$ cat src/rtl/mux_nx1_rr_reg_pkg.sv
// Shared constants for the N:1 registered arbitrating multiplexer.
// Holds the mode encodings and the stall-counter width used by the
// optional MUX_NX1_STALL_CNT_EN build.
package mux_nx1_rr_reg_pkg;

  // Arbitration mode encodings driven on the mode input.
  localparam logic MODE_RR    = 1'b0;
  localparam logic MODE_FIXED = 1'b1;

  // Width of the optional output-stall counter.
  localparam int STALL_CNT_W = 16;

endpackage

$ cat src/rtl/mux_nx1_rr_reg_arbiter.sv
// rr_arbiter_nx1: purely combinational N-way arbiter.
// Round-robin mode searches upward from ptr (wrapping modulo N); fixed
// mode always searches from channel 0, so the lowest-index request wins.
// Outputs a one-hot grant, the binary index of the winner and any_grant.
module rr_arbiter_nx1
  import mux_nx1_rr_reg_pkg::*;
#(
  parameter int N = 4
) (
  input  logic [N-1:0]         req,
  input  logic [$clog2(N)-1:0] ptr,
  input  logic                 mode,
  output logic [N-1:0]         grant,
  output logic [$clog2(N)-1:0] grant_idx,
  output logic                 any_grant
);

  localparam int SELW = $clog2(N);

  int start_idx;

  // Search origin: the pointer in round-robin mode, channel 0 in fixed mode.
  // A pointer outside 0..N-1 cannot be produced by the top, but fall back to
  // 0 so the search stays well defined for any input value.
  always_comb begin
    start_idx = 0;
    if (mode == MODE_RR && int'(ptr) < N) begin
      start_idx = int'(ptr);
    end
  end

  // Pick the requesting channel at the smallest wrapped distance from the
  // origin. Scanning distance in the outer loop keeps every bit select on a
  // loop constant, so the logic flattens into a plain priority network.
  always_comb begin
    grant     = '0;
    grant_idx = '0;
    any_grant = 1'b0;
    for (int d = 0; d < N; d++) begin
      for (int c = 0; c < N; c++) begin
        if (!any_grant && req[c] && (((c - start_idx) + N) % N) == d) begin
          grant[c]  = 1'b1;
          grant_idx = SELW'(c);
          any_grant = 1'b1;
        end
      end
    end
  end

endmodule

$ cat src/rtl/mux_nx1_rr_reg.sv
// mux_nx1_rr_reg: N-input, WIDTH-bit registered multiplexer with built-in
// round-robin / fixed-priority arbitration and valid/ready on every side.
// One beat per cycle, one cycle from in_ready pulse to out_valid.
// Optional build macro MUX_NX1_STALL_CNT_EN adds a saturating counter of
// output stall cycles (stall_cnt) with a synchronous clear (stall_clr).
module mux_nx1_rr_reg
  import mux_nx1_rr_reg_pkg::*;
#(
  parameter int WIDTH = 32,
  parameter int N     = 4
) (
  input  logic                   clk,
  input  logic                   rst_n,
  input  logic                   mode,
  input  logic [N*WIDTH-1:0]     in_data,
  input  logic [N-1:0]           in_valid,
  output logic [N-1:0]           in_ready,
  output logic [WIDTH-1:0]       out_data,
  output logic                   out_valid,
  input  logic                   out_ready,
  output logic [$clog2(N)-1:0]   out_sel
`ifdef MUX_NX1_STALL_CNT_EN
  ,
  output logic [STALL_CNT_W-1:0] stall_cnt,
  input  logic                   stall_clr
`endif
);

  localparam int SELW = $clog2(N);

  logic [WIDTH-1:0] out_data_reg;
  logic             out_valid_reg;
  logic [SELW-1:0]  out_sel_reg;
  logic [SELW-1:0]  ptr_reg;
  logic [SELW-1:0]  ptr_next;

  logic             load;
  logic             take;
  logic [N-1:0]     arb_grant;
  logic [SELW-1:0]  arb_idx;
  logic             arb_any;
  logic [WIDTH-1:0] masked_data [N];
  logic [WIDTH-1:0] sel_data;

  // The output register can accept a new beat when empty or being drained.
  assign load = !out_valid_reg || out_ready;
  assign take = load && arb_any;

  rr_arbiter_nx1 #(
    .N (N)
  ) u_arb (
    .req       (in_valid),
    .ptr       (ptr_reg),
    .mode      (mode),
    .grant     (arb_grant),
    .grant_idx (arb_idx),
    .any_grant (arb_any)
  );

  // Grant is only advertised upstream when the output register can take it,
  // so a stalled output holds every channel off.
  assign in_ready = load ? arb_grant : '0;

  // AND-OR data select: each channel is gated by its one-hot grant bit.
  generate
    for (genvar gi = 0; gi < N; gi++) begin : g_mask
      assign masked_data[gi] = in_data[gi*WIDTH +: WIDTH] & {WIDTH{arb_grant[gi]}};
    end
  endgenerate

  // OR-reduce the gated channels into the selected beat.
  always_comb begin
    sel_data = '0;
    for (int k = 0; k < N; k++) begin
      sel_data = sel_data | masked_data[k];
    end
  end

  // Next round-robin pointer: one past the winner, wrapping N-1 -> 0.
  // Frozen in fixed-priority mode and whenever nothing is granted.
  always_comb begin
    ptr_next = ptr_reg;
    if (take && mode == MODE_RR) begin
      if (arb_idx == SELW'(N - 1)) begin
        ptr_next = '0;
      end else begin
        ptr_next = arb_idx + SELW'(1);
      end
    end
  end

  // Output register and pointer; reset discards any in-flight beat at once.
  always_ff @(posedge clk or negedge rst_n) begin
    if (!rst_n) begin
      out_data_reg  <= '0;
      out_valid_reg <= 1'b0;
      out_sel_reg   <= '0;
      ptr_reg       <= '0;
    end else begin
      if (load) begin
        if (arb_any) begin
          out_data_reg  <= sel_data;
          out_sel_reg   <= arb_idx;
          out_valid_reg <= 1'b1;
        end else begin
          out_valid_reg <= 1'b0;
        end
      end
      ptr_reg <= ptr_next;
    end
  end

  assign out_data  = out_data_reg;
  assign out_valid = out_valid_reg;
  assign out_sel   = out_sel_reg;

`ifdef MUX_NX1_STALL_CNT_EN
  logic [STALL_CNT_W-1:0] stall_cnt_reg;

  // Count cycles where a beat waits on downstream; clear wins, saturate at max.
  always_ff @(posedge clk or negedge rst_n) begin
    if (!rst_n) begin
      stall_cnt_reg <= '0;
    end else if (stall_clr) begin
      stall_cnt_reg <= '0;
    end else if (out_valid_reg && !out_ready && stall_cnt_reg != '1) begin
      stall_cnt_reg <= stall_cnt_reg + STALL_CNT_W'(1);
    end
  end

  assign stall_cnt = stall_cnt_reg;
`endif

endmodule

$ cat config.mk
export PLATFORM = ihp-sg13g2
export DESIGN_NAME = mux_nx1_rr_reg
export DESIGN_NICKNAME = d
export VERILOG_FILES = /design/src/rtl/mux_nx1_rr_reg_pkg.sv /design/src/rtl/mux_nx1_rr_reg_arbiter.sv /design/src/rtl/mux_nx1_rr_reg.sv
export SDC_FILE = /design/constraint.sdc
export NUM_CORES = 1
export LEC_CHECK = 0
export ABC_AREA = 1
export BUFFER_PORTS_ARGS = -buffer_cell sg13g2_buf_4
export CORE_UTILIZATION = 38
export DETAILED_ROUTE_END_ITERATION = 10
export RECOVER_POWER = 100
export SLEW_MARGIN = 20
export SYNTH_ARGS = -nofsm -noshare
export SYNTH_HDL_FRONTEND = slang
export SYNTH_SLANG_ARGS = --single-unit
$ cat constraint.sdc
create_clock -name clk -period 2 [get_ports clk]
set_input_delay 0.1 -clock clk [delete_from_list [all_inputs] [get_ports clk]]
set_output_delay 0.1 -clock clk [all_outputs]
set_load 0.01 [all_outputs]
==> results of run 1 <==
stage by stage:
step                      instances  instance area, µm²  worst slack [ns]  power (µW)  hold WS [ns]
after floorplan                 467                6270             0.363        2960         0.197
after global placement          657                8710            0.0655        3670         0.294
after detailed placement        657                8710            0.0280        3690         0.288
after CTS                       669                8860          -0.00189        4060        0.0982
after global routing            687                8970           -0.0913        4240        0.0937
final                           687                8970            0.0700        3950         0.117
cell usage after synthesis, types with 5 or more instances:
library cell and number:
sg13g2_nand2_2 95, sg13g2_nand2b_1 32, sg13g2_nand2_1 116, sg13g2_nor3_1 11, sg13g2_dfrbpq_1 37, sg13g2_nor2_2 29, sg13g2_a21oi_1 5, sg13g2_nand3_1 8
sg13g2_nor2_1 15, sg13g2_buf_4 6, sg13g2_nor2b_1 10, sg13g2_inv_1 12, sg13g2_o21ai_1 6, sg13g2_nor2b_2 56, sg13g2_buf_8 11
power breakdown:
part | switching (µW) | total, µW | internal (µW)
clock network | 188 | 358 | 170
registers | 101 | 1530 | 1420
logic | 1000 | 2070 | 1070
total | 1290 | 3950 | 2660
critical path: stages (launching register included):
cell and delay, ns:
sg13g2_dfrbpq_2 0.23, sg13g2_buf_8 0.09, sg13g2_o21ai_1 0.08, sg13g2_nand2_1 0.06, sg13g2_nand2_2 0.05, sg13g2_nor2_2 0.05
sg13g2_nand4_1 0.14, sg13g2_nor3_2 0.13, sg13g2_nand4_1 0.15, sg13g2_nor3_2 0.14, sg13g2_nand3_1 0.14, sg13g2_buf_1 0.11
sg13g2_a21oi_2 0.11, sg13g2_buf_8 0.10
cell usage in the layout, fill, tap and decap left out, types with 6 or more instances in the layout:
master / synthesis / final
sg13g2_buf_4: 6 / 154
sg13g2_nand2_1: 116 / 113
sg13g2_nand2_2: 95 / 98
sg13g2_nor2b_2: 56 / 56
sg13g2_buf_1: 0 / 54
sg13g2_dfrbpq_1: 37 / 35
sg13g2_nand2b_1: 32 / 32
sg13g2_nor2_2: 29 / 31
sg13g2_buf_8: 11 / 17
sg13g2_inv_1: 12 / 15
sg13g2_nor2_1: 15 / 13
sg13g2_nor3_1: 11 / 12
sg13g2_nor2b_1: 10 / 10
sg13g2_dlygate4sd2_1: 0 / 9
sg13g2_nand3_1: 8 / 8
sg13g2_o21ai_1: 6 / 6
sg13g2_buf_2: 2 / 6
metal layers:
metal | vias up | track usage (%) | part of all wire [%]
Metal5 | - | 0 | 0
Metal2 | 1447 | 20.5 | 55
Metal1 | 1892 | - | -
Metal4 | 0 | 0 | 1.1
Metal3 | 41 | 12.8 | 44
cell type report:
class	count	share of cell area [%]
multi-input combinational	392	42.4
timing repair buffer	231	34.4
sequential	37	20.3
clock buffer	9	1.46
inverter	15	1.31
clock inverter	3	0.182
final timing paths:
path                                        start                        to  slack, ns
max                        ptr_reg[0]$_DFFE_PN0P_               in_ready[3]       0.07
min                                  in_data[105]   out_data[9]$_DFFE_PN0P_       0.12
max reg2reg                ptr_reg[0]$_DFFE_PN0P_  out_data[14]$_DFFE_PN0P_       0.12
min reg2reg                out_sel[0]$_DFFE_PN0P_    out_sel[0]$_DFFE_PN0P_       0.30
max in group asynchronous                   rst_n  out_data[11]$_DFFE_PN0P_       1.31
min in group asynchronous                   rst_n  out_data[16]$_DFFE_PN0P_       0.21
cell families after synthesis:
group           Yosys count  synth area share [%]
simple gates            380                  58.6
buf+inv                  38                  10.6
compound gates           12                  1.82
flops                    37                  28.9
timing repair:
item	CTS	global route
gates resized for setup	2	29
hold buffers	0	0
endpoints found under the setup margin	3	39
pin swaps	0	11
setup buffers	0	19
==> results.txt, run 1 <==
- Critical Path Source Type: register
- Among all flip-flop cells after synthesis, the most frequent one is sg13g2_dfrbpq_1.
* Number of tap cells inserted: 0
* Biggest area contributors in the synthesized netlist: sg13g2_dfrbpq_1, sg13g2_nand2_2, sg13g2_nand2_1
- Timing would allow up to 518 MHz.
- The worst path in the final design needs a cycle of 1.93 ns, including I/O delays and setup.
- CTS tree: done
- The clock reaches the later pin of the worst-skew pair after 0.23 ns.
- First drt pass iteration count: 4
- Final worst path period share: a little over nine tenths
* Cell chosen for the clock root: sg13g2_buf_4
- Setup violations remaining at the end of the flow were counted as 0.
- Pin slew with the least headroom to its limit: just under 0.3 ns
* CORE AREA: 15900 µm²
* Number of max-fanout violations in the final report: 0
- Count of H-tree levels built during CTS: 3
- Data on the critical path arrives at its endpoint at between 1.5 and 2 ns.
- In this run the cell area of the synthesized design comes to about 6300 µm².
- Global placer's final weighted congestion: around 0.55
- The register with the most flip-flops in the layout has 32 of them.
- The net count of the finished layout is 822.
- After detailed routing, the number of vias per cell comes to between 4 and 5.
- Signed area change from the synthesized netlist to the final layout: 43.2%
* Count of pins on the block boundary: between 150 and 200
- Dividing total power by cell area gives a power density of 441 nW/µm².
- Max_cap viols: 0
- Of the post-synthesis cell area, the dominant cell type holds 28.9%.
* Final Hold Violating Endpoints: 0
- Worst setup EP type: output port
* Status: finished clean
* Detailed-routing wirelength on Metal2: 8.93 mm
* Share of cells above drive strength 1: 54.0%
* Count of nets left with antenna violations after detail routing: 0
- Pin count of the biggest net entering global routing: 9
- In this run, synthesis produced a sequential element count of 37.
- Cell count after synthesis: 467
* Utilization after layout: 56.3%
* Antenna diodes: 0
- The floorplan step defined a die boundary enclosing 26700 µm².
- Hpwl dp: ~14 mm
- Counting the buffers created by CTS gives 9.
* Clock sink total: 37
* GRT Overall Usage: approximately 8.1%
* Via count of the first global-routing pass: 3631
- Number of library cell types mapped by synthesis: 23
- Input and output buffers added on the ports amount to 174.
- After clock tree synthesis, the clock-pin slew on the worst setup and hold paths is 0.05 ns.
- Measured along the x axis, the die boundary spans 163 µm.
* Final setup TNS: 0 ns
- Sequential Area: roughly 1800 µm²
- Number of cell instances on the worst register-to-register path: 17
* Metal3 routed wirelength: roughly 7.0 mm
* Mean post-synth cell area: around 13 µm²
* YS warnings: 1
* Global-route wire length before repair: 24.2 mm
- Peak supply drop: 8.01 mV
- Sequential cells were found to cover 28.9% of the synthesized design area.
- Max Buffers Root-to-Sink: 2
- The analysis attributes to cell leakage a power of 0.509 µW.
* Area of the multi-input gates: 3800 µm²
* Most area-hungry cell type in the Yosys netlist: sg13g2_dfrbpq_1
- Number of slew-limit violations in the final report: 0
* Die Y: 163 µm
- Along the worst hold path, the cell count comes to 4.
- The routed layout has 3380 vias.
- In this run the worst path has a maximum fanout of 6.
* Final routed DRC violation total: 0
- Drt total wl: 16.1 mm
- After global routing the overflow that remains totals 0.
- After the first detailed-routing iteration, the DRC count stood at 175.
- Slew headroom: 88.3%
* Data required time of the critical path: 1.90 ns
- Hold crit path type: in2reg
* Amount of wire on Metal4 after detailed routing: approximately 180 µm
* Routed wire per std cell: roughly 23 µm
- Number of fill cells: 950
* Row count: 33
- Clock skew on the completed layout was measured at around 0.0098 ns.
* Starting Density: around 39%
* Number of antenna violations at the first check in global routing: 0
- Nets in the synthesized netlist: 603
- Setup repair after global routing could not meet its margin everywhere.
- The critical path in this run is classified as reg2out.
(Power assumes the default switching activity.)
==> run 2, diff against run 1 <==
--- a/config.mk
+++ b/config.mk
@@ -7,10 +7,13 @@
 export LEC_CHECK = 0
 export ABC_AREA = 1
 export BUFFER_PORTS_ARGS = -buffer_cell sg13g2_buf_4
+export CORE_ASPECT_RATIO = 0.75
 export CORE_UTILIZATION = 38
+export CTS_CLUSTER_SIZE = 5
 export DETAILED_ROUTE_END_ITERATION = 10
 export RECOVER_POWER = 100
 export SLEW_MARGIN = 20
 export SYNTH_ARGS = -nofsm -noshare
 export SYNTH_HDL_FRONTEND = slang
 export SYNTH_SLANG_ARGS = --single-unit
+export TNS_END_PERCENT = 1
==> run 2 against run 1 <==
Effect of this change: utilization grew 0.46 points; critical path depth rose by 6; register-to-register slack got worse by 0.07 ns; clock power up 53%; critical path type is now reg2reg; largest power group unchanged; highest routed layer unchanged.
==> results.txt, run 2 (synthesized netlist as in run 1, its figures left out) <==
* DIE AREA: 26800 µm²
- In the routed design, unresolved DRC markers number 0.
- Drt total wl: 17.3 mm
* Peak supply drop: between 5 and 6 mV
- Number of placed instances, taps included: 663
* Count of pins on the block boundary: ~180
- Worst Path Class, Setup: reg2reg
* Setup-violating endpoint count in the final report: 0
* Max Buffers Root-to-Sink: 2
- At the end of the flow the core is filled with cells to 56.8%.
- The register with the most flip-flops in the layout has 32 of them.
- For this block, wires on Metal2 add up to just under 8 mm.
- Data arrival time of the worst path: around 2 ns
* CP Max Fanout: 7
* Clock sink total: 37
* Number of slew-limit violations in the final report: 0
- Die width: between 150 and 200 µm
- Final cell count without fillers: roughly 700
* Cell area after layout: 9200 µm²
* Peak clock frequency supported by timing: 513 MHz
* Signed area change from the synthesized netlist to the final layout: 46.9%
- Number of cell instances on the worst register-to-register path: 19
- Summed over all nets, the half-perimeter wirelength after detailed placement is 14.3 mm.
* Power per Cell Area: 461 nW/µm²
- Number of DRC markers after the initial detailed-route iteration: ~180
- Final Net Count: 833
- Number of max-fanout violations in the final report: 0
- Headroom to the max-slew limit came out at ~87%.
- Via count: ~3500
- Global placer's final weighted congestion: 0.606
- Status: finished clean
- First drt pass iteration count: 4
- TritonCTS created 9 clock buffers.
* Cell with the largest stage delay on the worst path: sg13g2_dfrbpq_2
* CORE AREA: approximately 16000 µm²
- 0 antenna diodes ended up in the layout.
* Data required time of the critical path: 2.05 ns
* Most used cells in the layout excluding fill and tap cells: sg13g2_buf_4, sg13g2_nand2_2, sg13g2_nand2_1, sg13g2_buf_1, sg13g2_nor2b_2
- Setup ws final: 0.0519 ns
* Die Y: between 100 and 150 µm
* Combined buffer and inverter count along the critical path: 3
- TritonCTS built the clock tree.
* Worst setup EP type: register
- Number of antenna violations at the first check in global routing: 0
- Share of cells above drive strength 1: 55.3%
- Global routing used between 8 and 9% of the available tracks.
* Largest delay share family, worst path: simple AND/OR/NAND/NOR gates
- Max-cap violations in this run came to 0.
- Once placement finished, the instance area stood at 8720 µm².
* Row count: 29
- Via count of the first global-routing pass: 3857
- Traced cell by cell, the critical path runs through buf_8 -> nand2_2 -> nand2_2 -> nor2_1 -> nor2_2 -> nand3_1 -> nor3_2 -> nand4_1 -> nor3_2 -> nand3_1 -> nand2_2 -> buf_8 -> buf_1 -> nand2_2 -> nand2_2 -> nor2_2 -> nand2_2 -> nor2b_2 -> nor2b_2.
- The worst path uses 97.4% of the clock period.
- Dividing the detail-routed via count by the number of cells gives 5.01.
- Final period demand of the worst path: about 1.9 ns
- Entering global routing, the biggest net connects 9 pins.
- Final Hold Violating Endpoints: 0
- Crit path top cell by count: sg13g2_nand2_2
- Global-route wire length before repair: 25.4 mm
* Hold crit path type: in2reg
* Clock latency on the worst-skew pair: between 0.15 and 0.2 ns
- Dividing the detail-routed wire length by the instance count gives ~25 µm.
* Worst Skew: between 0.002 and 0.0025 ns
- For the pin with the worst max-slew slack, the measured transition is 0.315 ns.
- Static Leak: 0.520 µW
- Critical Path Source Type: register
* Count of H-tree levels built during CTS: 3
- Starting Density: about two fifths
- Along the worst hold path, the cell count comes to 4.
- Cell depth of the worst setup path: 19
- Summed over all nets, wire length on Metal4 after detailed routing comes to 243 µm.
* Metal3 routed wirelength: 9.27 mm
- Highest Signal Layer: Metal4
* Cell chosen for the clock root: sg13g2_buf_8
* Most common cell after layout, fill and taps aside: sg13g2_buf_4
* Setup repair after global routing missed its margin: yes
* Count of nets left with antenna violations after detail routing: 0
- CP max stage delay: 0.22 ns
* Clock slew seen by the registers of the worst setup and hold paths: 0.03 ns
- The design received a total of 0 well taps at floorplan.
- Worst slack at placement: around 0.013 ns
- The total overflow left after global routing is 0.
- Buffers on Ports: 174
## run 2: cell count changes in the layout (fill, tap and decap cells not counted), sizes merged
cell	change
buf	+10
dlygate4sd2	+1
## run 2: routing by layer
metal   vias to the layer above  track usage [%]
Metal1                     1916                -
Metal2                     1539             16.6
Metal3                       44             16.7
Metal4                        0           0.0672
Metal5                        -                0
## run 2: power breakdown
group / internal (µW) / switching (µW) / total (µW)
Combinational: 1120 / 1040 / 2170
Clock: 335 / 214 / 549
Sequential: 1430 / 97.3 / 1530
Total: 2890 / 1350 / 4240
## run 2: what timing repair did
action | CTS | global route
cloned | 0 | 0
setup buffers | 0 | 25
endpoints found under the setup margin | 2 | 36
hold buffers | 0 | 0
resized for setup | 1 | 52
pin swaps | 1 | 19
## run 2: path summary, 6_finish.rpt
| kind | startpoint | to | slack (ns) |
|---|---|---|---|
| max | ptr_reg[1]$_DFFE_PN0P_ | out_data[29]$_DFFE_PN0P_ | 0.05 |
| min | in_data[108] | out_data[12]$_DFFE_PN0P_ | 0.17 |
| max reg2reg | ptr_reg[1]$_DFFE_PN0P_ | out_data[29]$_DFFE_PN0P_ | 0.05 |
| min reg2reg | out_sel[0]$_DFFE_PN0P_ | out_sel[0]$_DFFE_PN0P_ | 0.29 |
| max in group asynchronous | rst_n | out_data[21]$_DFFE_PN0P_ | 1.24 |
| min in group asynchronous | rst_n | out_data[19]$_DFFE_PN0P_ | 0.29 |
## run 2: tightest hold or removal path: cells and delay by family
kind,cells,cell delay (ns)
simple gates,3,0.16
buf+inv,1,0.06
## run 2: layout make-up
cell class                 count  area, µm²
fill                         932       7010
sequential                    37       1820
timing repair buffer         242       3200
multi-input combinational    392       3840
inverter                      15        120
clock buffer                   9        212
clock inverter                 3       16.3
## run 2: through the flow
step	TNS, ns	total power (µW)	hold WS, ns
after floorplan	0	2960	0.197
after global placement	0	3640	0.290
after detailed placement	0	3660	0.292
after CTS	0	4230	0.145
after global routing	-2.57	4530	0.159
final	0	4240	0.175
==> run 3, diff against run 2 <==
--- a/config.mk
+++ b/config.mk
@@ -6,11 +6,11 @@
 export NUM_CORES = 1
 export LEC_CHECK = 0
 export ABC_AREA = 1
-export BUFFER_PORTS_ARGS = -buffer_cell sg13g2_buf_4
 export CORE_ASPECT_RATIO = 0.75
 export CORE_UTILIZATION = 38
 export CTS_CLUSTER_SIZE = 5
 export DETAILED_ROUTE_END_ITERATION = 10
+export DONT_BUFFER_PORTS = 1
 export RECOVER_POWER = 100
 export SLEW_MARGIN = 20
 export SYNTH_ARGS = -nofsm -noshare
==> run 3 against run 2 <==
Effect of this change: register-to-register slack is essentially flat; cell count shrank 27%; global-route usage shrank 1.1 points; clock-buffer cell count is the same; die area is the same; sequential power grew 9%; flip-flop and latch count is the same; power shrank 11%; wire length shrank 13%; clock skew grew 0.0022 ns; critical endpoint is now out_data[25]$_DFFE_PN0P_; largest cell class unchanged; largest power group is now sequential cells.
==> results.txt, run 3 (synthesized netlist as in run 1, its figures left out) <==
- On the critical path the largest part of the delay comes from simple AND/OR/NAND/NOR gates.
* Cell chosen for the clock root: sg13g2_buf_8
- Static timing analysis puts the maximum clock frequency at 514 MHz.
* Die width: around 180 µm
* Detailed-route vias per instance: roughly 5.7
- Summed over all layers, the global routing overflow is 0.
- The clock drives 37 sinks.
- Clock tree synthesis inserted a total of 9 buffers.
- Cell Chain, Critical Path: o21ai_1 -> nand2_1 -> nand2_1 -> nor2_1 -> nand4_1 -> nor3_2 -> nand4_1 -> nor3_2 -> nand3_1 -> nand2_2 -> buf_8 -> buf_8 -> buf_2 -> buf_1 -> nor2_2 -> nand2_2 -> nor2b_2 -> nor2b_2
- The smallest clock period supported by the final layout is computed as 1.94 ns.
* Setup-violating endpoint count in the final report: 0
- Of the available clock period, the critical path in the final layout requires 97.2%.
- The via count of the first global-routing pass was 3080.
* Share of cells above drive strength 1: 45.6%
* Data arrival time of the worst path: 2.00 ns
- Entering global routing, the biggest net connects 38 pins.
- CP Max Fanout: 7
- In this design, the stage delay of the slowest critical-path cell is approximately 0.23 ns.
* Setup repair after global routing missed its margin: yes
* Worst Skew: ~0.0045 ns
- CTS tree: done
- The first routing iteration left roughly 160 violations.
- The floorplan step defined a die boundary enclosing ~27000 µm².
- Drt total wl: 15.0 mm
- Worst Path Class, Setup: reg2reg
* Final Hold Violating Endpoints: 0
* Starting Density: 38.7%
- The number of slew-limit violations in the final report came to 0.
- First drt pass iteration count: 4
- Row count: 29
- GRT Overall Usage: 7.30%
- Leaving out fill and tap cells, the most frequent cells in the layout are sg13g2_nand2_1, sg13g2_nand2_2, sg13g2_nor2b_2, sg13g2_dfrbpq_1, sg13g2_nand2b_1.
* Signed area change from the synthesized netlist to the final layout: 5.65%
* Global placer's final weighted congestion: roughly 0.6
- Number of tap cells inserted: 0
* Cell with the largest stage delay on the worst path: sg13g2_dfrbpq_2
- Antenna diodes: 0
* Max_cap viols: 0
* CORE AREA: about 16000 µm²
- Final routed DRC violation total: 0
* Hold crit path type: in2async
- Summing all non-filler instances in the final layout gives an area of 6620 µm².
* Utilization after layout: approximately two fifths
- Most common cell after layout, fill and taps aside: sg13g2_nand2_1
- Routed wire per std cell: 29.4 µm
- Max Buffers Root-to-Sink: 2
- Clock slew seen by the registers of the worst setup and hold paths: 0.03 ns
- Count of nets left with antenna violations after detail routing: 0
- Count of pins on the block boundary: 175
- The first global-routing pass estimated 21.7 mm of wire.
- The number of buffers and inverters on the critical path is 4.
- Power per Cell Area: 573 nW/µm²
* Slew headroom: 88.0%
* CTS hold repair buffers: 0
- Via count: 2912
- For the pin with the worst max-slew slack, the measured transition is between 0.3 and 0.4 ns.
- Buffers on Ports: 0
- Count of H-tree levels built during CTS: 3
* Final Net Count: 646
- Number of max-fanout violations in the final report: 0
* Flip-flop count of the largest register, all copies and words added: 32
- Status: finished clean
* Critical Path Source Type: register
- Number of antenna violations at the first check in global routing: 0
- Data required time of the critical path: ~2.1 ns
* Static Leak: 0.641 µW
- Worst setup EP type: register
- Die Y: around 150 µm
- Across the VDD grid, the largest voltage drop is 4.08 mV.
* Clock latency on the worst-skew pair: 0.17 ns
* Hpwl dp: 12.5 mm
* Area post-placement: roughly 6000 µm²
## run 3: changes by cell type in the layout (fill, tap and decap cells not counted), sizes merged
cell	previous run	this run
dlygate4sd2	10	0
buf	241	64
## run 3: power breakdown
group          internal, µW  switching [µW]
sequential             1430             241
clock                   335             214
combinational           776             796
total                  2540            1250
## run 3: repair_timing
action,in CTS,in global routing
setup endpoints to repair,20,36
setup buffers,3,10
pin swaps,1,9
resized for setup,2,26
gates cloned,0,0
## run 3: routing by layer
layer	up-vias	global-route usage (%)	wire length, µm
Metal1	1541	-	-
Metal5	-	0	0
Metal2	1306	15.4	6820
Metal3	65	13.7	7810
Metal4	0	0.118	403
## run 3: worst paths after layout
check | startpoint | to | slack, ns | cells past startpoint
setup / recovery | ptr_reg[1]$_DFFE_PN0P_ | out_data[25]$_DFFE_PN0P_ | 0.06 | 18
hold reg to reg | out_sel[1]$_DFFE_PN0P_ | out_sel[1]$_DFFE_PN0P_ | 0.33 | 2
hold / removal | rst_n | out_data[18]$_DFFE_PN0P_ | 0.03 | 0
setup reg to reg | ptr_reg[1]$_DFFE_PN0P_ | out_data[25]$_DFFE_PN0P_ | 0.06 | 18
min in group clk | in_data[96] | out_data[0]$_DFFE_PN0P_ | 0.11 | 3
max in group asynchronous | rst_n | out_data[31]$_DFFE_PN0P_ | 1.94 | 0
## run 3: final cells by class
class / instances / area, µm²
Clock buffer: 9 / 212
Clock inverter: 3 / 16.3
Fill cell: 1050 / 9590
Inverter: 15 / 118
Multi-Input combinational cell: 392 / 3790
Sequential cell: 37 / 1820
Timing Repair Buffer: 55 / 664
## run 3: through the flow
stage / power (µW) / std cells / setup TNS (ns) / hold slack, ns / setup slack, ns
2_1_floorplan: 2960 / 467 / 0 / 0.197 / 0.363
3_3_place_gp: 3110 / 484 / 0 / 0.213 / 0.0736
3_5_place_dp: 3150 / 486 / -0.502 / 0.214 / -0.0956
4_1_cts: 3730 / 501 / 0 / 0.0255 / 0.000655
5_1_grt: 4020 / 511 / -0.908 / 0.0151 / -0.0610
6_report: 3800 / 511 / 0 / 0.0273 / 0.0551
